## src/rtl/cpu_datapath_if.sv

```systemverilog
// Control/data bus between the Simple RISC Machine controller and its datapath.
// The controller drives the control word and instruction/memory inputs; the datapath returns
// the decoded IR fields, the C register and the status flags.
interface cpu_datapath_if;
  logic [15:0] in;
  logic        load;
  logic [15:0] mdata;
  logic [7:0]  pc;
  logic        loada;
  logic        loadb;
  logic        loadc;
  logic        loads;
  logic        asel;
  logic        bsel;
  logic [1:0]  vsel;
  logic [2:0]  nsel;
  logic        write;
  logic [2:0]  opcode;
  logic [1:0]  op;
  logic [15:0] datapath_out;
  logic        Z;
  logic        N;
  logic        V;

  modport master (
    output in, load, mdata, pc, loada, loadb, loadc, loads, asel, bsel, vsel, nsel, write,
    input  opcode, op, datapath_out, Z, N, V
  );

  modport slave (
    input  in, load, mdata, pc, loada, loadb, loadc, loads, asel, bsel, vsel, nsel, write,
    output opcode, op, datapath_out, Z, N, V
  );
endinterface

```

## src/rtl/cpu_datapath.sv

```systemverilog
// Instruction register, 8x16 register file, shifter, ALU and A/B/C/status pipeline registers.
// Executes one control word per clock.
module cpu_datapath (
  input logic             clk,
  input logic             reset,
  cpu_datapath_if.slave   bus
);

  logic [15:0] ir_q, ir_d;
  logic [15:0] a_q, a_d;
  logic [15:0] b_q, b_d;
  logic [15:0] c_q, c_d;
  logic        z_q, z_d;
  logic        n_q, n_d;
  logic        v_q, v_d;
  logic [15:0] regs_q [8];
  logic [15:0] regs_d [8];

  logic [2:0]  rn, rd, rm, readnum;
  logic [1:0]  shift, alu_op;
  logic [15:0] sximm8, sximm5;
  logic [15:0] rdata, b_shift, ain, bin, alu_res, wdata;
  logic        alu_v;

  // IR field decode
  always_comb begin
    rn     = ir_q[10:8];
    rd     = ir_q[7:5];
    shift  = ir_q[4:3];
    rm     = ir_q[2:0];
    alu_op = ir_q[12:11];
    sximm8 = {{8{ir_q[7]}}, ir_q[7:0]};
    sximm5 = {{11{ir_q[4]}}, ir_q[4:0]};
    // Non-one-hot nsel ORs fields together; nsel=000 falls through to R0.
    readnum = ({3{bus.nsel[2]}} & rn) | ({3{bus.nsel[1]}} & rd) | ({3{bus.nsel[0]}} & rm);
    rdata   = regs_q[readnum];
  end

  // Shifter and ALU
  always_comb begin
    unique case (shift)
      2'b00:   b_shift = b_q;
      2'b01:   b_shift = {b_q[14:0], 1'b0};
      2'b10:   b_shift = {1'b0, b_q[15:1]};
      default: b_shift = {b_q[15], b_q[15:1]};
    endcase

    ain = bus.asel ? 16'h0000 : a_q;
    bin = bus.bsel ? sximm5 : b_shift;

    alu_res = 16'h0000;
    alu_v   = 1'b0;
    unique case (alu_op)
      2'b00: begin
        alu_res = ain + bin;
        alu_v   = (ain[15] == bin[15]) && (alu_res[15] != ain[15]);
      end
      2'b01: begin
        alu_res = ain - bin;
        alu_v   = (ain[15] != bin[15]) && (alu_res[15] != ain[15]);
      end
      2'b10:   alu_res = ain & bin;
      default: alu_res = ~bin;
    endcase
  end

  // Next-state
  always_comb begin
    unique case (bus.vsel)
      2'b00:   wdata = c_q;
      2'b01:   wdata = {8'b0, bus.pc};
      2'b10:   wdata = sximm8;
      default: wdata = bus.mdata;
    endcase

    ir_d = bus.load  ? bus.in : ir_q;
    a_d  = bus.loada ? rdata  : a_q;
    b_d  = bus.loadb ? rdata  : b_q;
    c_d  = bus.loadc ? alu_res : c_q;
    z_d  = z_q;
    n_d  = n_q;
    v_d  = v_q;
    if (bus.loads) begin
      z_d = (alu_res == 16'h0000);
      n_d = alu_res[15];
      v_d = alu_v;
    end

    regs_d = regs_q;
    if (bus.write) regs_d[readnum] = wdata;
  end

  always_ff @(posedge clk) begin
    if (reset) begin
      ir_q <= 16'h0000;
      a_q  <= 16'h0000;
      b_q  <= 16'h0000;
      c_q  <= 16'h0000;
      z_q  <= 1'b0;
      n_q  <= 1'b0;
      v_q  <= 1'b0;
      for (int i = 0; i < 8; i++) regs_q[i] <= 16'h0000;
    end else begin
      ir_q <= ir_d;
      a_q  <= a_d;
      b_q  <= b_d;
      c_q  <= c_d;
      z_q  <= z_d;
      n_q  <= n_d;
      v_q  <= v_d;
      for (int i = 0; i < 8; i++) regs_q[i] <= regs_d[i];
    end
  end

  assign bus.opcode       = ir_q[15:13];
  assign bus.op           = ir_q[12:11];
  assign bus.datapath_out = c_q;
  assign bus.Z            = z_q;
  assign bus.N            = n_q;
  assign bus.V            = v_q;

endmodule

```

## src/flat_wrapper.sv

```systemverilog
// flat-port wrapper written by rule: the top's interface ports become plain ports
module cpu_datapath_flat 
  (clk, reset, bus_in, bus_load, bus_mdata, bus_pc, bus_loada, bus_loadb, bus_loadc, bus_loads, bus_asel, bus_bsel, bus_vsel, bus_nsel, bus_write, bus_opcode, bus_op, bus_datapath_out, bus_Z, bus_N, bus_V);
  cpu_datapath_if bus_i ();
  input logic clk;
  input logic reset;
  input wire logic [$bits(bus_i.in)-1:0] bus_in;
  input wire logic [$bits(bus_i.load)-1:0] bus_load;
  input wire logic [$bits(bus_i.mdata)-1:0] bus_mdata;
  input wire logic [$bits(bus_i.pc)-1:0] bus_pc;
  input wire logic [$bits(bus_i.loada)-1:0] bus_loada;
  input wire logic [$bits(bus_i.loadb)-1:0] bus_loadb;
  input wire logic [$bits(bus_i.loadc)-1:0] bus_loadc;
  input wire logic [$bits(bus_i.loads)-1:0] bus_loads;
  input wire logic [$bits(bus_i.asel)-1:0] bus_asel;
  input wire logic [$bits(bus_i.bsel)-1:0] bus_bsel;
  input wire logic [$bits(bus_i.vsel)-1:0] bus_vsel;
  input wire logic [$bits(bus_i.nsel)-1:0] bus_nsel;
  input wire logic [$bits(bus_i.write)-1:0] bus_write;
  output wire logic [$bits(bus_i.opcode)-1:0] bus_opcode;
  output wire logic [$bits(bus_i.op)-1:0] bus_op;
  output wire logic [$bits(bus_i.datapath_out)-1:0] bus_datapath_out;
  output wire logic [$bits(bus_i.Z)-1:0] bus_Z;
  output wire logic [$bits(bus_i.N)-1:0] bus_N;
  output wire logic [$bits(bus_i.V)-1:0] bus_V;
  assign bus_i.in = bus_in;
  assign bus_i.load = bus_load;
  assign bus_i.mdata = bus_mdata;
  assign bus_i.pc = bus_pc;
  assign bus_i.loada = bus_loada;
  assign bus_i.loadb = bus_loadb;
  assign bus_i.loadc = bus_loadc;
  assign bus_i.loads = bus_loads;
  assign bus_i.asel = bus_asel;
  assign bus_i.bsel = bus_bsel;
  assign bus_i.vsel = bus_vsel;
  assign bus_i.nsel = bus_nsel;
  assign bus_i.write = bus_write;
  assign bus_opcode = bus_i.opcode;
  assign bus_op = bus_i.op;
  assign bus_datapath_out = bus_i.datapath_out;
  assign bus_Z = bus_i.Z;
  assign bus_N = bus_i.N;
  assign bus_V = bus_i.V;
  cpu_datapath u_core (.clk(clk), .reset(reset), .bus(bus_i));
endmodule
```

## config.mk

```make
export PLATFORM = asap7
export DESIGN_NAME = cpu_datapath_flat
export DESIGN_NICKNAME = d
export VERILOG_FILES = /design/src/rtl/cpu_datapath_if.sv /design/src/rtl/cpu_datapath.sv /design/src/flat_wrapper.sv
export SDC_FILE = /design/constraint.sdc
export NUM_CORES = 1
export LEC_CHECK = 0
export ABC_AREA = 1
export BUFFER_PORTS_ARGS = -buffer_cell BUFx2_ASAP7_75t_R
export CAP_MARGIN = 20
export CORE_ASPECT_RATIO = 2
export CORE_MARGIN = 2
export CORE_UTILIZATION = 66
export CORNER = WC
export CTS_CLUSTER_DIAMETER = 10
export CTS_CLUSTER_SIZE = 28
export DETAILED_ROUTE_END_ITERATION = 12
export PLACE_DENSITY = 0.87
export SLEW_MARGIN = 20
export SYNTH_ARGS = -nofsm -noshare
export SYNTH_HDL_FRONTEND = slang
export SYNTH_SLANG_ARGS = --single-unit
export TNS_END_PERCENT = 100
```

## constraint.sdc

```tcl
# times in ps, capacitances in fF
create_clock -name clk -period 1360 [get_ports clk]
set_input_delay 204 -clock clk [delete_from_list [all_inputs] [get_ports clk]]
set_output_delay 204 -clock clk [all_outputs]
set_load 1 [all_outputs]
```

## asap7_excerpts/config.mk

```make
# From asap7/config.mk (excerpt)
# The design's config.mk overrides what is set with ?=.
export DONT_USE_CELLS          = *x1p*_ASAP7* *xp*_ASAP7*
export DONT_USE_CELLS          += SDF* ICG*
export PLACE_DENSITY ?= 0.60
export MIN_ROUTING_LAYER       ?= M2
export MIN_CLK_ROUTING_LAYER   ?= M4
export MAX_ROUTING_LAYER       ?= M7
```

## asap7_excerpts/tech.lef

```lef
# From asap7/lef/asap7_tech_1x_201209.lef (excerpt)
LAYER M1
  TYPE ROUTING ;
  DIRECTION VERTICAL ;
  PITCH 0.036 ;
  WIDTH 0.018 ;
END M1
LAYER M2
  TYPE ROUTING ;
  DIRECTION HORIZONTAL ;
  WIDTH 0.018 ;
  PITCH 0.045 0.036 ;
END M2
LAYER M3
  TYPE ROUTING ;
  DIRECTION VERTICAL ;
  PITCH 0.036 ;
  WIDTH 0.018 ;
END M3
LAYER M4
  TYPE ROUTING ;
  DIRECTION HORIZONTAL ;
  PITCH 0.048 ;
  WIDTH 0.024 ;
END M4
LAYER M5
  TYPE ROUTING ;
  DIRECTION VERTICAL ;
  PITCH 0.048 ;
  WIDTH 0.024 ;
END M5
LAYER M6
  TYPE ROUTING ;
  DIRECTION HORIZONTAL ;
  PITCH 0.064 ;
  WIDTH 0.032 ;
END M6
LAYER M7
  TYPE ROUTING ;
  DIRECTION VERTICAL ;
  PITCH 0.064 ;
  WIDTH 0.032 ;
  TYPE ROUTING ;
  DIRECTION VERTICAL ;
END M7
# From asap7/lef/asap7sc7p5t_28_R_1x_220121a.lef (excerpt)
SITE asap7sc7p5t
  CLASS CORE ;
  SIZE 0.054 BY 0.270 ;
END asap7sc7p5t
```

## asap7_excerpts/setRC.tcl

```tcl
# From asap7/setRC.tcl (excerpt)
# kohm/um and fF/um, for estimates until the routed wires are extracted.
set_layer_rc -layer M2 -resistance 4.62311E-02 -capacitance 1.84542E-01
set_layer_rc -layer M3 -resistance 3.63251E-02 -capacitance 1.53955E-01
set_layer_rc -layer M4 -resistance 2.03083E-02 -capacitance 1.89434E-01
set_layer_rc -layer M5 -resistance 1.93005E-02 -capacitance 1.71593E-01
set_layer_rc -layer M6 -resistance 1.18619E-02 -capacitance 1.76146E-01
set_layer_rc -layer M7 -resistance 1.25311E-02 -capacitance 1.47030E-01
set_wire_rc -signal -resistance 3.23151E-02 -capacitance 1.73323E-01
set_wire_rc -clock -resistance 5.13971E-02 -capacitance 1.44549E-01
```

## asap7_excerpts/cells.lib

```liberty
/* Excerpt of the cell library that the flow read, with its values unchanged. It holds, for a
   selection of cell families, the type with the most total area after synthesis of run 1. It also
   covers part of the worst setup path after synthesis of run 1. Delay tables are given for some
   arcs of that path, cut to the rows and columns near its slews and loads. Further tables are
   examples, with their first few index points only. Units and nominal conditions, the same in each
   file, are given once. Other cells, attributes and tables are omitted. */
/* asap7/lib/NLDM/asap7sc7p5t_AO_RVT_SS_nldm_211120.lib.gz */
library (asap7sc7p5t_AO_RVT_SS_nldm_211120) {
  delay_model : table_lookup;
  capacitive_load_unit (1,ff);
  leakage_power_unit : "1pW";
  time_unit : "1ps";
  voltage_unit : "1V";
  nom_temperature : 100;
  nom_voltage : 0.63;
  operating_conditions (PVT_0P63V_100C) {
    process : 1;
    temperature : 100;
    voltage : 0.63;
  }
  lu_table_template (delay_template_7x7_x1) {
    variable_1 : input_net_transition;
    variable_2 : total_output_net_capacitance;
  }
  cell (AOI21x1_ASAP7_75t_R) {
    area : 0.11664;
    pin (Y) {
      direction : output;
      function : "(!A1 * !B) + (!A2 * !B)";
      timing () {
        related_pin : "A2";
        timing_sense : negative_unate;
        timing_type : combinational;
        cell_rise (delay_template_7x7_x1) {
          index_1 ("10, 20, 40");
          index_2 ("0.36, 0.72, 1.44");
          values ( \
            "13.9075, 16.2542, 20.8773", \
            "16.424, 18.8221, 23.4439", \
            "19.9613, 22.8421, 28.1972" \
          );
        }
      }
    }
    pin (A1) {
      direction : input;
      capacitance : 1.02945;
      rise_capacitance : 1.02081;
      fall_capacitance : 1.02945;
    }
    pin (A2) {
      direction : input;
      capacitance : 0.885352;
      rise_capacitance : 0.885352;
      fall_capacitance : 0.883103;
    }
    pin (B) {
      direction : input;
      capacitance : 1.06635;
      rise_capacitance : 1.06635;
      fall_capacitance : 1.06424;
    }
  }
}
/* asap7/lib/NLDM/asap7sc7p5t_INVBUF_RVT_SS_nldm_220122.lib.gz */
library (asap7sc7p5t_INVBUF_RVT_SS_nldm_211120) {
  lu_table_template (delay_template_7x7_x1) {
    variable_1 : input_net_transition;
    variable_2 : total_output_net_capacitance;
  }
  cell (BUFx2_ASAP7_75t_R) {
    area : 0.0729;
    leakage_power () {
      value : 1885.9;
    }
    pin (Y) {
      direction : output;
      function : "A";
    }
    pin (A) {
      direction : input;
      capacitance : 0.5065;
      rise_capacitance : 0.5065;
      fall_capacitance : 0.506375;
    }
  }
  cell (INVx1_ASAP7_75t_R) {
    area : 0.04374;
    pin (Y) {
      direction : output;
      function : "!A";
      timing () {
        related_pin : "A";
        timing_sense : negative_unate;
        timing_type : combinational;
        cell_fall (delay_template_7x7_x1) {
          index_1 ("40, 80, 160");
          index_2 ("0.72, 1.44, 2.88");
          values ( \
            "17.9629, 23.5335, 31.9242", \
            "24.2246, 32.2549, 44.0278", \
            "32.7812, 43.8698, 60.0924" \
          );
        }
      }
    }
    pin (A) {
      direction : input;
      capacitance : 0.578766;
      rise_capacitance : 0.578766;
      fall_capacitance : 0.578112;
    }
  }
}
/* asap7/lib/NLDM/asap7sc7p5t_SEQ_RVT_SS_nldm_220123.lib */
library (asap7sc7p5t_SEQ_RVT_SS_nldm_220123) {
  power_lut_template (passive_power_template_7x1) {
    variable_1 : input_transition_time;
  }
  cell (DFFHQNx1_ASAP7_75t_R) {
    area : 0.2916;
    leakage_power () {
      value : 3148.24;
    }
    pin (QN) {
      direction : output;
      function : "IQN";
    }
    pin (CLK) {
      direction : input;
      capacitance : 0.446638;
      rise_capacitance : 0.446567;
      fall_capacitance : 0.446638;
      internal_power () {
        when : "(!D * !QN)";
        fall_power (passive_power_template_7x1) {
          index_1 ("5, 10");
          values ( \
            "0.451302, 0.449199" \
          );
        }
      }
    }
    pin (D) {
      direction : input;
      capacitance : 0.524726;
      rise_capacitance : 0.524726;
      fall_capacitance : 0.518657;
    }
    ff (IQN,IQNN) {
      clocked_on : "CLK";
      next_state : "!D";
    }
  }
}
/* asap7/lib/NLDM/asap7sc7p5t_SIMPLE_RVT_SS_nldm_211120.lib.gz */
library (asap7sc7p5t_SIMPLE_RVT_SS_nldm_211120) {
  lu_table_template (delay_template_7x7_x1) {
    variable_1 : input_net_transition;
    variable_2 : total_output_net_capacitance;
  }
  power_lut_template (power_template_7x7_x1) {
    variable_1 : input_transition_time;
    variable_2 : total_output_net_capacitance;
  }
  cell (AND2x2_ASAP7_75t_R) {
    area : 0.08748;
    pin (Y) {
      direction : output;
      function : "(A * B)";
      timing () {
        related_pin : "B";
        timing_sense : positive_unate;
        timing_type : combinational;
        cell_rise (delay_template_7x7_x1) {
          index_1 ("20, 40");
          index_2 ("1.44, 2.88, 5.76");
          values ( \
            "32.8624, 38.5289, 48.544", \
            "39.1545, 44.7979, 54.791" \
          );
        }
      }
    }
    pin (A) {
      direction : input;
      capacitance : 0.447496;
      rise_capacitance : 0.447496;
      fall_capacitance : 0.437154;
    }
    pin (B) {
      direction : input;
      capacitance : 0.490388;
      rise_capacitance : 0.489888;
      fall_capacitance : 0.490388;
    }
  }
  cell (NAND2x1_ASAP7_75t_R) {
    area : 0.08748;
    leakage_power () {
      value : 1019.9;
    }
    pin (Y) {
      direction : output;
      function : "(!A) + (!B)";
      timing () {
        related_pin : "A";
        timing_sense : negative_unate;
        timing_type : combinational;
        cell_fall (delay_template_7x7_x1) {
          index_1 ("20, 40, 80");
          index_2 ("0.72, 1.44");
          values ( \
            "14.6827, 18.1063", \
            "18.3263, 22.4295", \
            "23.3257, 28.7459" \
          );
        }
      }
      internal_power () {
        related_pin : "B";
        rise_power (power_template_7x7_x1) {
          index_1 ("5, 10");
          index_2 ("0.72, 1.44, 2.88");
          values ( \
            "0.154834, 0.159677, 0.1632", \
            "0.148475, 0.154539, 0.158739" \
          );
        }
      }
    }
    pin (A) {
      direction : input;
      capacitance : 0.924899;
      rise_capacitance : 0.924899;
      fall_capacitance : 0.89242;
    }
    pin (B) {
      direction : input;
      capacitance : 0.924444;
      rise_capacitance : 0.924352;
      fall_capacitance : 0.924444;
    }
  }
  cell (NOR2x1_ASAP7_75t_R) {
    area : 0.08748;
    pin (Y) {
      direction : output;
      function : "(!A * !B)";
      timing () {
        related_pin : "A";
        timing_sense : negative_unate;
        timing_type : combinational;
        cell_rise (delay_template_7x7_x1) {
          index_1 ("20, 40");
          index_2 ("1.44, 2.88");
          values ( \
            "23.1218, 32.4145", \
            "27.9085, 37.6717" \
          );
        }
      }
    }
    pin (A) {
      direction : input;
      capacitance : 0.940205;
      rise_capacitance : 0.913092;
      fall_capacitance : 0.940205;
    }
    pin (B) {
      direction : input;
      capacitance : 0.955654;
      rise_capacitance : 0.955654;
      fall_capacitance : 0.953931;
    }
  }
}
```

# After elaboration in Yosys (flattened, before gate mapping)
# Index checks and enable logic that the tools add are counted.
# op_classes
add_sub_neg	2
eq_ne	10
order_cmp	2
mux	12
bitwise_logic	8
n_reduce_logical	7
# op_table
cell	count
one-hot mux 16 bit (3 select lines)	3
bitwise mux 128 bit	1
2-to-1 mux 16 bit	5
binary-select mux 16 bit (select 3 bit)	1
demux 16 bit (select 3 bit)	1
adder 16 bit	1
bitwise AND 16 bit	1
logical NOT 16 bit	1
inverter 16 bit	1
subtractor 16 bit	1
bitwise AND 3 bit	3
equality test 2 x 1 -> 1 bit (second input constant)	3
equality test 2 bit (second input constant)	3
logical NOT 2 bit	3
bitwise OR 3 bit	2
greater-or-equal comparator 4 bit (second input constant)	1
< comparator 4 x 1 -> 1 bit (second input constant)	1
inverter 3 -> 4 bit	1
logical AND 1 bit	3
inequality test 1 bit	3
one-hot mux 1 bit (2 select lines)	1
equality test 1 bit	1
# word_totals
word_cells	56
inputBits	55
ff_bits	195
out_inout_bits	24

# Logic depth before layout (Yosys ltp)
# Gate-level depths: netlist of run 1.
# depth
ltp_word	9
depth_mapped	21
ltp_nobuf	19

# Worst setup path before layout of run 1
# Ideal clock, no wire load.
# synth_path
kind	input -> register
from	input bus_asel
to	register u_core.z_q, in the netlist u_core.bus.Z
t_arrival_ps	767.7
required_ps	1330.1
setup_slack_ps	562.3
path_buffers	2
setup_ps	29.9
stages	19
path_cell_list	BUFx3 -> BUFx3 -> NOR2x1 -> INVx1 -> NOR2x1 -> FAx1 -> INVx1 -> AOI21x1 -> OAI21x1 -> NAND2x2 -> NAND2x1 -> AOI21x1 -> AND2x2 -> NOR2x1 -> NOR2x1 -> NAND2x1 -> NOR2x1 -> NAND2x1 -> AOI21x1
# synth_via
elab_chain_cells	4
word_cells_on_any_way	6
cone_classes	add/sub: 2; mux: 2; bitwise: 1; reduce/logical: 1
# synth_lines
item	line	text
start: declaration	flat_wrapper.sv:15	input wire logic [$bits(bus_i.asel)-1:0] bus_asel;
2-to-1 mux 16 bit *	cpu_datapath.sv:48	ain = bus.asel ? 16'h0000 : a_q;
subtractor 16 bit, or another cell as far along	cpu_datapath.sv:59	alu_res = ain - bin;
one-hot mux 16 bit (3 select lines) *	cpu_datapath.sv:53	unique case (alu_op)
logical NOT 16 bit *	cpu_datapath.sv:84	z_d = (alu_res == 16'h0000);
end signal: assignment	cpu_datapath.sv:108	z_q <= z_d;
end: declaration	cpu_datapath.sv:13	logic z_q, z_d;
# Mark *: on every way between the ends. The rest lies on a longest branch, timed or not.
# A chain may end at the register's enable or synchronous reset.

# Worst setup path in the final report of run 1
# layout_path
from	register u_core.ir_q[3]
to	register u_core.z_q, in the netlist u_core.bus.Z
# layout_via
elab_chain_cells	6
word_cells_on_any_way	11
cone_classes	add/sub: 2; eq/ne: 2; mux: 3; bitwise: 2; reduce/logical: 2
# layout_lines
item	line	text
start: declaration	cpu_datapath.sv:9	logic [15:0] ir_q, ir_d;
start signal: assignment	cpu_datapath.sv:104	ir_q <= ir_d;
equality test 2 bit, or another cell as far along	cpu_datapath.sv:41	unique case (shift)
one-hot mux 16 bit (3 select lines)	cpu_datapath.sv:41	
2-to-1 mux 16 bit *	cpu_datapath.sv:49	bin = bus.bsel ? sximm5 : b_shift;
subtractor 16 bit, or another cell as far along	cpu_datapath.sv:59	
one-hot mux 16 bit (3 select lines) *	cpu_datapath.sv:53	
logical NOT 16 bit *	cpu_datapath.sv:84	
# Marked as above.

# Cells and area after synthesis of run 1, for the excerpt's cell types
# synth_cell_usage
lib_cell	count	total_area_um2
DFFHQNx1	195	56.862
NAND2x1	215	18.808
BUFx2	229	16.694
AOI21x1	121	14.113
INVx1	283	12.378
NOR2x1	126	11.022
AND2x2	44	3.849
other types (30)	611	68.890
total	1824	202.618

# Worst setup path after synthesis of run 1, arc by arc
# Ideal clock, no wire load.
# synth_launch
kind	input -> register
input_arrival_ps	204.0
# synth_arcs
lib_cell	arc	edges	input_slew_ps	fanout	output_load_fF	arc_delay_ps
BUFx3	A -> Y	rise -> rise	0.0	7	6.32	31.5
BUFx3	A -> Y	rise -> rise	36.0	10	9.18	50.4
NOR2x1	B -> Y	rise -> fall	49.5	4	3.85	41.9
INVx1	A -> Y	fall -> rise	49.2	1	0.91	23.6
NOR2x1	A -> Y	rise -> fall	27.8	3	3.42	33.9
FAx1	A -> CON	fall -> rise	51.0	3	2.53	65.2
INVx1	A -> Y	rise -> fall	109.7	2	1.92	41.1
AOI21x1	A1 -> Y	fall -> rise	44.5	1	0.87	23.3
OAI21x1	A2 -> Y	rise -> fall	33.9	2	2.61	26.9
NAND2x2	A -> Y	fall -> rise	36.4	2	1.81	27.1
NAND2x1	B -> Y	rise -> fall	28.8	3	2.72	25.9
AOI21x1	A2 -> Y	fall -> rise	33.2	2	1.36	26.0
AND2x2	B -> Y	rise -> rise	33.5	1	0.91	35.0
NOR2x1	A -> Y	rise -> fall	17.6	1	0.94	17.6
NOR2x1	A -> Y	fall -> rise	20.6	2	1.81	25.7
NAND2x1	A -> Y	rise -> fall	35.1	1	0.95	18.7
NOR2x1	B -> Y	fall -> rise	18.6	1	0.92	17.4
NAND2x1	A -> Y	rise -> fall	22.1	1	0.88	15.9
AOI21x1	A2 -> Y	fall -> rise	15.9	1	0.52	16.5
# synth_path_end
t_arrival_ps	767.7
required_ps	1330.1
setup_slack_ps	562.3

==> reports/metrics.yaml, run 1 <==
yosys:
  synthTopCellsByArea: "DFFHQNx1 28%, NAND2x1 9.3%, BUFx2 8.2%"
  synth_seq_cells: 195
  synth_top_area_share_pct: 28.1
  netlist_area_sq_um: 203
  syn-num-nets: 1881
  avgSynthCellArea_sq_um: 0.111
  ys_warn_count: 1
  yosysSeqAreaShare_pct: 28.1
  ys.flop_type: "DFFHQNx1"
  synth_top_area_cell: "DFFHQNx1"
  syn_inst: 1824
  synthDistinctLibCells: 37
  ys_async_sr_fraction_pct: 0
finish:
  instances_no_fill: 1903
  fin_nets: 1765
  seq_area_sq_um: 56.9
  final_cell_area_sq_um: 207
  drive_gt1_share_pct: 24.8
  multi_input_area_sq_um: 115
  syn_to_final_growth_pct: 2.09
  finish.utilization_pct: 68.4
  fillers: 1560
  insertedDiodeCount: 0
flow_run:
  timing.max_cap.violations: 0
outcome:
  status: "completed"
cts:
  clock_latency_ps: 120
  htree_levels: 4
  root_buffer: "BUFx8"
  cts.sinks: 195
  cts_resized: 0
  cts_buffer_depth: 2
  cts_tree: "done"
  cts_buffers: 17
  hold_buffers: 0
  post-cts-setup-buffers: 0
  path_clk_slew_ps: 22
routing:
  drt_iter0_markers: 372
  totalWireLength_mm: 4.64
  final_antenna_net_count: 0
  viasPerCell: 7.59
  vias: 14437
  drc: 0
  drt-wirelength-per-cell_um: 2.44
  firstDrtPassIters: 4
sta:
  slew_headroom_pct: 19.6
  slew_viol_final: 0
  setup_violations: 0
  worstMarginPinSlew_ps: 257
  finalHoldViolations: 0
  fin_skew_ps: 13.2
  finalSetupTns_ps: 0
  finalCriticalPeriod_ps: 899
  period_share_pct: 66.1
  maxClockFrequency_mhz: 1110
  rsz0062_at_grt: "no"
floorplan:
  die_w_um: 16.4
  row_count: 91
  initial_core_util_pct: 67.0
  io_pins: 79
  coreArea_sq_um: 303
  die_h_um: 28.8
  die_area_sq_um: 472
global_routing:
  grt_pass1_vias: 13838
  grt_start_max_net_pins: 96
  grt.overflow.total: 0
  grt_use_total_pct: 11.9
  grt_pass1_wl_mm: 7.07
worst_setup_path:
  worstPathRequired_ps: 1464
  r2r_setup_slack_ps: 461
  crit_path_end_kind: "register"
  critPathLaunchType: "register"
  r2r_start: "u_core.ir_q[3]"
  path_max_fanout: 14
  critical_path_class: "register to register"
  worstPathArrival_ps: 1003
  crit_path_start: "u_core.ir_q[3]"
place:
  globalplace.congestion: 0.656
  dp_cells: 1869
  dpl-instance-area_sq_um: 197
  portBuffers: 78
  dp_hpwl_mm: 3.63
power_and_ir_drop:
  seqPwrFrac_pct: 37.2
  p_leak_nw: 2410
  switching_share_pct: 34.2
  p_switching_uw: 141
  peakVddDrop_mv: 1.25
  power_frac_comb_pct: 28.2
  pwr-share-clk_pct: 34.6
  p_int_uw: 268
  p_per_area_nw_per_um2: 1990
worst_hold_path:
  hp-class: "register to register"
  hp-start: "u_core.bus.datapath_out[1]"
## power by group through the flow
stage / Combinational, mW / Clock, mW / Sequential [mW]
final: 0.116 / 0.142 / 0.153
after global routing: 0.120 / 0.146 / 0.153
after CTS: 0.115 / 0.142 / 0.153
after detailed placement: 0.114 / 0 / 0.157
after global placement: 0.113 / 0 / 0.157
after floorplan: 0.104 / 0 / 0.156
## state kept, by name (all words and copies together), names as in the netlist
register                 flops
u_core.ir_q                 16
u_core.bus.datapath_out     16
u_core.a_q                  16
u_core.regs_q              128
u_core.bus.V                 1
u_core.b_q                  16
u_core.bus.Z                 1
u_core.bus.N                 1
## critical path, stage by stage (launching register included)
cell and delay, ps:
DFFHQNx1 157, NAND2x2 137, NOR2x2 39, OAI21x1 58, NOR2x1 58, FAx1 108, INVx1 28, AOI22x1 19
OA21x2 41, NAND3x1 31, NOR3x1 31, NAND3x1 29, NOR2x1 22, NAND2x1 21, NOR2x1 25, NAND2x2 19
NOR2x1 20, NAND2x1 20, AOI21x1 16
## layout make-up
| class | instances | share of cell area, % |
|---|---|---|
| clock buffers | 18 | 2.78 |
| clock inverters | 14 | 1.71 |
| multi-input cells | 1099 | 55.4 |
| repair buffers | 103 | 3.79 |
| flip-flops and latches | 195 | 27.5 |
| well taps | 182 | 2.57 |
| inverters | 292 | 6.29 |
## cell usage after synthesis, types with 2 or more instances
library cell	instances
INVx1	283
BUFx2	229
NAND2x1	215
DFFHQNx1	195
AO21x1	164
OA211x2	136
NOR2x1	126
AOI21x1	121
OAI21x1	90
AND2x2	44
OA21x2	43
OR3x1	22
NAND3x1	20
NAND2x2	19
AND4x1	16
XOR2x2	14
NOR2x2	12
AOI22x1	10
AND3x1	9
AOI221x1	6
INVx2	6
AO221x1	5
NOR3x1	5
BUFx12f	4
MAJx2	4
OA22x2	4
AO22x1	3
AOI211x1	3
BUFx3	3
INVx3	3
OR2x2	3
FAx1	2
## cells by family after synthesis
logic type      synth area share (%)
simple gates                    23.1
buf+inv                         15.4
flops                           28.1
xor+xnor                        1.19
compound gates                  31.8
fa+ha+maj                      0.461
## cells in the final DEF (no fill, tap or decap), types with 5 or more instances in the layout
cell type  instances
AO21x1           163
NAND2x2           19
OAI21x1           90
NOR2x2            12
INVx2              7
OR3x1             22
NAND2x1          215
AOI221x1           6
NAND3x1           20
NOR3x1             5
BUFx16f           16
OA211x2          136
DFFHQNx1         195
NOR2x1           126
AOI22x1           10
XOR2x2            14
AND4x1            16
AOI21x1          121
AO221x1            5
BUFx2             96
AND2x2            44
AND3x1             9
INVx1            281
OA21x2            43
## worst paths after layout
check                                             endpoint  cells past startpoint
worst max-delay path                          u_core.bus.Z                     18
worst max register to register                u_core.bus.Z                     18
worst min register to register  u_core.bus.datapath_out[1]                      1
worst min-delay path            u_core.bus.datapath_out[1]                      1
## through the flow
step	power (mW)	setup slack, ps	hold WS (ps)
2_1_floorplan	0.260	562	84.8
3_3_place_gp	0.270	434	89.2
3_5_place_dp	0.272	430	88.4
4_1_cts	0.410	464	90.7
5_1_grt	0.420	427	93.9
6_report	0.411	461	89.8
## per-layer routing
| metal | vias up | wire [um] | track usage, % |
|---|---|---|---|
| M4 | 193 | 317 | 2.24 |
| M6 | 4 | 0 | 0.0133 |
| M5 | 4 | 386 | 6.79 |
| M3 | 813 | 2720 | 28.9 |
| M1 | 5577 | - | - |
| M2 | 7846 | 1200 | 18.7 |
| M7 | - | 19 | 0.436 |
(Power assumes the default switching activity.)
==> run 2: changes to the inputs <==
--- a/config.mk
+++ b/config.mk
@@ -10,12 +10,12 @@
 export CAP_MARGIN = 20
 export CORE_ASPECT_RATIO = 2
 export CORE_MARGIN = 2
-export CORE_UTILIZATION = 66
+export CORE_UTILIZATION = 62
 export CORNER = WC
 export CTS_CLUSTER_DIAMETER = 10
 export CTS_CLUSTER_SIZE = 28
 export DETAILED_ROUTE_END_ITERATION = 12
-export PLACE_DENSITY = 0.87
+export PLACE_DENSITY = 0.83
 export SLEW_MARGIN = 20
 export SYNTH_ARGS = -nofsm -noshare
 export SYNTH_HDL_FRONTEND = slang
==> constraint.sdc (replaced) <==
# times in ps, capacitances in fF
create_clock -name clk -period 880 [get_ports clk]
set_input_delay 132 -clock clk [delete_from_list [all_inputs] [get_ports clk]]
set_output_delay 132 -clock clk [all_outputs]
set_load 1 [all_outputs]
==> run 2 against run 1 <==
- die area rose by 5.2%
- critical path depth decreased by 1
- clock-buffer cell count is 4 higher
- utilization is 3.8 points lower
- sequential power is 54% higher
- sequential share of layout area shrank 0.16 points
- wire length shrank 6.6%
- critical path type unchanged
==> reports/metrics.yaml, run 2 (synthesis results as in run 1) <==
cts:
  cts_buffers: 17  # unchanged
  hold_buffers: 0  # unchanged
  root_buffer: "BUFx8"
  htree_levels: 4  # unchanged
  path_clk_slew_ps: 22  # about the same
  clock_latency_ps: 118  # -2 ps
  post-cts-setup-buffers: 0  # unchanged
  cts_tree: "done"
  cts_buffer_depth: 2  # unchanged
  cts.sinks: 195  # unchanged
  cts_resized: 0  # unchanged
global_routing:
  grt_use_total_pct: 10.4  # -1.5 points
  grt_pass1_vias: 12486  # -9.8%
  grt_pass1_wl_mm: 6.63  # -6.2%
  grt_start_max_net_pins: 93  # -3.1%
  grt.overflow.total: 0  # unchanged
place:
  dp_hpwl_mm: 3.20  # -12%
  dp_cells: 1875  # +0.32%
  globalplace.congestion: 0.634  # -3.3%
  portBuffers: 78  # unchanged
floorplan:
  initial_core_util_pct: 62.9  # -4.1 points
  die_h_um: 29.6  # +2.7%
  io_pins: 79  # unchanged
  die_area_sq_um: 496  # +5.2%
  row_count: 94  # +3.3%
  coreArea_sq_um: 322  # +6.5%
  die_w_um: 16.8  # +2.4%
sta:
  maxClockFrequency_mhz: 1250  # +12%
  setup_violations: 0  # unchanged
  finalCriticalPeriod_ps: 801  # -98.1 ps
  period_share_pct: 91.0  # +25 points
  fin_skew_ps: 10.1  # -3.15 ps
  finalSetupTns_ps: 0  # unchanged
  slew_headroom_pct: 18.3  # -1.4 points
  fin_hold_ws_ps: 35.7  # -54.1 ps
  finalHoldViolations: 0  # unchanged
  worstMarginPinSlew_ps: 262  # +4.39 ps
  slew_viol_final: 0  # unchanged
  rsz0062_at_grt: "no"
power_and_ir_drop:
  peakVddDrop_mv: 1.59  # +27%
  p_per_area_nw_per_um2: 3100  # +56%
  finalPower_uw: 646  # +57%
  p_leak_nw: 2440  # +1.3%
worst_setup_path:
  critPathLaunchType: "register"
  critical_path_class: "register to register"
  crit_path_end_kind: "register"
  path_max_fanout: 20  # +6
  worstPathArrival_ps: 890  # -113 ps
  worstPathRequired_ps: 969  # -495 ps
finish:
  regMostFlops: "u_core.regs_q"
  final_cell_mix: "281 x INVx1, 215 x NAND2x1, 195 x DFFHQNx1"
  syn_to_final_growth_pct: 2.68
  largest_register_ffs: 128  # unchanged
  final_common_cell: "INVx1"
  fillers: 1614  # +3.5%
  fin_nets: 1773  # +0.45%
  instances_no_fill: 1917  # +0.74%
  insertedDiodeCount: 0  # unchanged
  drive_gt1_share_pct: 25.2  # +0.35 points
routing:
  drt-wirelength-per-cell_um: 2.26  # -7.3%
  vias: 14374  # -0.44%
  drt-m2-wl_mm: 1.60  # +33%
  totalWireLength_mm: 4.34  # -6.6%
  dr_wl_m3_mm: 2.12  # -22%
  wl_m4_um: 524  # +65%
  drt_iter0_markers: 394  # +5.9%
  firstDrtPassIters: 5  # +1
  viasPerCell: 7.50  # -1.2%
  final_antenna_net_count: 0  # unchanged
  drc: 0  # unchanged
flow_run:
  timing.max_cap.violations: 0  # unchanged
worst_hold_path:
  hp-class: "input pin to register"
outcome:
  status: "completed"
-- run 2: changes by cell type in the layout (fill, tap and decap cells not counted), sizes merged --
cell | previous run | this run
BUF | 121 | 133
INV | 297 | 295
CKINVDC | 9 | 7
-- run 2: final timing paths --
path	cells after the start	end	slack [ps]	start
worst max-delay path	17	u_core.bus.Z	79	u_core.ir_q[4]
worst min-delay path	2	u_core.bus.N	36	bus_loads
worst max register to register	17	u_core.bus.Z	79	u_core.ir_q[4]
worst min register to register	1	u_core.bus.datapath_out[4]	90	u_core.bus.datapath_out[4]
-- run 2: power breakdown --
part	internal [mW]	switching [mW]
Combinational	0.0678	0.109
Clock	0.137	0.0945
Sequential	0.226	0.00911
Total	0.431	0.213
-- run 2: critical path: stages, from the launching register on --
cell and delay (ps):
DFFHQNx1 108, BUFx2 93, NAND3x1 72, AOI21x1 68, FAx1 85, INVx1 46
AOI21x1 25, OAI21x1 29, NAND2x2 30, NAND2x1 30, AOI21x1 30, AND2x2 37
NOR2x1 18, NOR2x1 29, NAND2x1 21, NOR2x1 18, NAND2x1 16, AOI21x1 17
-- run 2: routing by layer --
metal / part of all wire [%] / track usage [%]
M4: 12 / 2.45
M2: 37 / 24.7
M7: 0 / 0
M6: 0.069 / 0
M5: 1.9 / 2.06
M3: 49 / 20.9
-- run 2: cell type report --
| cell class | count | area (sq um) | share of cell area (%) |
|---|---|---|---|
| multi-input combinational | 1099 | 115 | 55.1 |
| clock buffer | 22 | 6.71 | 3.22 |
| sequential | 195 | 56.9 | 27.3 |
| inverter | 292 | 13.0 | 6.25 |
| tap | 188 | 5.48 | 2.64 |
| clock inverter | 10 | 2.68 | 1.29 |
| timing repair buffer | 111 | 8.75 | 4.20 |
-- run 2: stage by stage --
stage	area, sq um	util (%)	setup WS, ps
2_1_floorplan	203	-	148
3_3_place_gp	197	61.3	107
3_5_place_dp	197	61.3	95.7
4_1_cts	207	64.2	81.4
5_1_grt	208	64.6	51.3
6_report	208	64.6	79.3
==> run 3: changes to the inputs <==
--- a/config.mk
+++ b/config.mk
@@ -6,16 +6,16 @@
 export NUM_CORES = 1
 export LEC_CHECK = 0
 export ABC_AREA = 1
-export BUFFER_PORTS_ARGS = -buffer_cell BUFx2_ASAP7_75t_R
 export CAP_MARGIN = 20
 export CORE_ASPECT_RATIO = 2
 export CORE_MARGIN = 2
-export CORE_UTILIZATION = 62
+export CORE_UTILIZATION = 64
 export CORNER = WC
 export CTS_CLUSTER_DIAMETER = 10
 export CTS_CLUSTER_SIZE = 28
 export DETAILED_ROUTE_END_ITERATION = 12
-export PLACE_DENSITY = 0.83
+export DONT_BUFFER_PORTS = 1
+export PLACE_DENSITY = 0.82
 export SLEW_MARGIN = 20
 export SYNTH_ARGS = -nofsm -noshare
 export SYNTH_HDL_FRONTEND = slang
==> run 3 against run 2 <==
- non-clock buffer count is 82 lower
- sequential power about the same
- global-route usage is 0.63 points higher
- first-iteration DRC count decreased by 21%
- register-to-register slack worse by 16 ps
- sequential cell count unchanged
- design area fell by 3.2%
- critical endpoint unchanged
- largest cell class unchanged
- largest power group is now the clock network
==> reports/metrics.yaml, run 3 (synthesis results as in run 1) <==
worst_hold_path:
  hp-start: "bus_loadc"
  hold_path_end: "u_core.bus.datapath_out[5]"
  holdPathStages: 1  # -1
  hp-class: "input pin to register"
routing:
  vias: 13935  # -3.1%
  firstDrtPassIters: 4  # -1
  drt_iter0_markers: 310  # -21%
  dr_wl_m3_mm: 2.51  # +18%
  totalWireLength_mm: 4.44  # +2.3%
  drc: 0  # unchanged
  wl_m4_um: 327  # -38%
  drt-wirelength-per-cell_um: 2.42  # +7.2%
  routed.top_layer: "M7"
  drt-m2-wl_mm: 1.20  # -25%
  viasPerCell: 7.61  # +1.6%
  final_antenna_net_count: 0  # unchanged
cts:
  cts_tree: "done"
  root_buffer: "BUFx8"
  hold_buffers: 0  # unchanged
  cts.sinks: 195  # unchanged
  post-cts-setup-buffers: 0  # unchanged
  cts_buffer_depth: 2  # unchanged
  cts_buffers: 17  # unchanged
  path_clk_slew_ps: 23  # about the same
  htree_levels: 4  # unchanged
  clock_latency_ps: 118  # about the same
  cts_resized: 0  # unchanged
floorplan:
  die_w_um: 16.6  # -1.2%
  die_h_um: 29.2  # -1.4%
  io_pins: 79  # unchanged
  coreArea_sq_um: 311  # -3.4%
  row_count: 92  # -2.1%
  initial_core_util_pct: 65.1  # +2.2 points
  die_area_sq_um: 484  # -2.5%
finish:
  instances_no_fill: 1830  # -4.5%
  fin_nets: 1691  # -4.6%
  regMostFlops: "u_core.regs_q"
  insertedDiodeCount: 0  # unchanged
  final_common_cell: "INVx1"
  syn_to_final_growth_pct: -0.611
  drive_gt1_share_pct: 21.4  # -3.8 points
  final_cell_mix: "281 x INVx1, 215 x NAND2x1, 195 x DFFHQNx1"
  largest_register_ffs: 128  # unchanged
  finish.utilization_pct: 64.7  # +0.12 points
  final_cell_area_sq_um: 201  # -3.2%
place:
  globalplace.congestion: 0.635  # about the same
  place_ws_ps: 84.6  # -11.1 ps
  dp_hpwl_mm: 3.45  # +7.8%
  portBuffers: 0  # -100%
  dp_cells: 1795  # -4.3%
  dpl-instance-area_sq_um: 192  # -2.8%
worst_setup_path:
  cpPeakStageDelay_ps: 129  # +21 ps
  r2r_start: "u_core.ir_q[4]"
  path_cells: "NAND2x2 -> BUFx3 -> NOR2x1 -> INVx1 -> NAND2x1 -> AOI21x1 -> NAND2x1 -> NAND2x1 -> NAND2x1 -> NOR2x1 -> INVx1 -> NOR2x1 -> NAND2x1 -> AO21x1 -> AOI21x1 -> NOR2x1 -> NAND2x1 -> NOR2x1 -> NAND2x1 -> AOI21x1"
  cp_slowest_cell: "DFFHQNx1"
  crit_path_end_kind: "register"
  reg2reg_depth: 20  # +3
  worstPathArrival_ps: 921  # +32 ps
  critical_path_class: "register to register"
  worstPathRequired_ps: 985  # +16 ps
  critical_path.most_common_cell: "NAND2x1"
  r2r_setup_slack_ps: 64  # -16 ps
  critPathLaunchType: "register"
  worstReg2RegEnd: "u_core.bus.Z"
  path_max_fanout: 12  # -40%
sta:
  slew_viol_final: 0  # unchanged
  fin_hold_ws_ps: 6.16  # -29.5 ps
  worstMarginPinSlew_ps: 251  # -10.2 ps
  fin_skew_ps: 12.4  # +2.30 ps
  slew_headroom_pct: 21.4  # +3.2 points
  rsz0062_at_grt: "no"
  finalHoldViolations: 0  # unchanged
  finalCriticalPeriod_ps: 816  # +15.7 ps
  maxClockFrequency_mhz: 1220  # -1.9%
  period_share_pct: 92.8  # +1.8 points
  finalSetupTns_ps: 0  # unchanged
  setup_violations: 0  # unchanged
  fin_ws_ps: 63.6  # -15.7 ps
power_and_ir_drop:
  peakVddDrop_mv: 1.47  # -7.0%
  finalPower_uw: 646  # about the same
  p_leak_nw: 2360  # -3.3%
  p_per_area_nw_per_um2: 3210  # +3.4%
flow_run:
  timing.max_cap.violations: 0  # unchanged
global_routing:
  grt_pass1_wl_mm: 6.82  # +2.9%
  grt_start_max_net_pins: 109  # +17%
  grt_use_total_pct: 11.0  # +0.63 points
  grt.overflow.total: 0  # unchanged
  grt_pass1_vias: 13203  # +5.7%
outcome:
  status: "completed"
-- run 3: critical path: cells and delay by family (launching register included) --
kind                   cells  cell delay, ps
AND/OR/NAND/NOR           13             444
flip-flops                 1             129
buffers and inverters      3             116
AO/OA/AOI/OAI              4             105
-- run 3: report_power, final --
| group | internal [mW] | switching [mW] | total [mW] |
|---|---|---|---|
| logic | 0.0627 | 0.104 | 0.169 |
| registers | 0.227 | 0.00896 | 0.236 |
| clock network | 0.154 | 0.0878 | 0.242 |
| total | 0.443 | 0.201 | 0.646 |
-- run 3: final cells by class --
type | instances | area, sq um
clock inverters | 6 | 1.33
repair buffers | 29 | 2.52
well taps | 184 | 5.37
multi-input cells | 1099 | 115
fillers | 1691 | 110
inverters | 292 | 13.0
flip-flops and latches | 195 | 56.9
clock buffers | 25 | 7.74
-- run 3: per-layer routing --
layer,vias to the layer above,GRT usage [%]
M4,195,2.40
M3,748,26.0
M1,5428,-
M2,7557,18.0
M6,2,0.0126
M7,-,0.138
M5,5,6.43
-- run 3: worst max path at each step --
stage,endpoint,cells after the start,from,slack (ps)
after floorplan,u_core.bus.Z,20,u_core.ir_q[3],148
after global placement,u_core.bus.Z,20,u_core.ir_q[4],91
after detailed placement,u_core.bus.Z,20,u_core.ir_q[4],85
after CTS,u_core.bus.Z,20,u_core.ir_q[4],77
after global routing,u_core.bus.Z,20,u_core.ir_q[4],35
final,u_core.bus.Z,20,u_core.ir_q[4],64
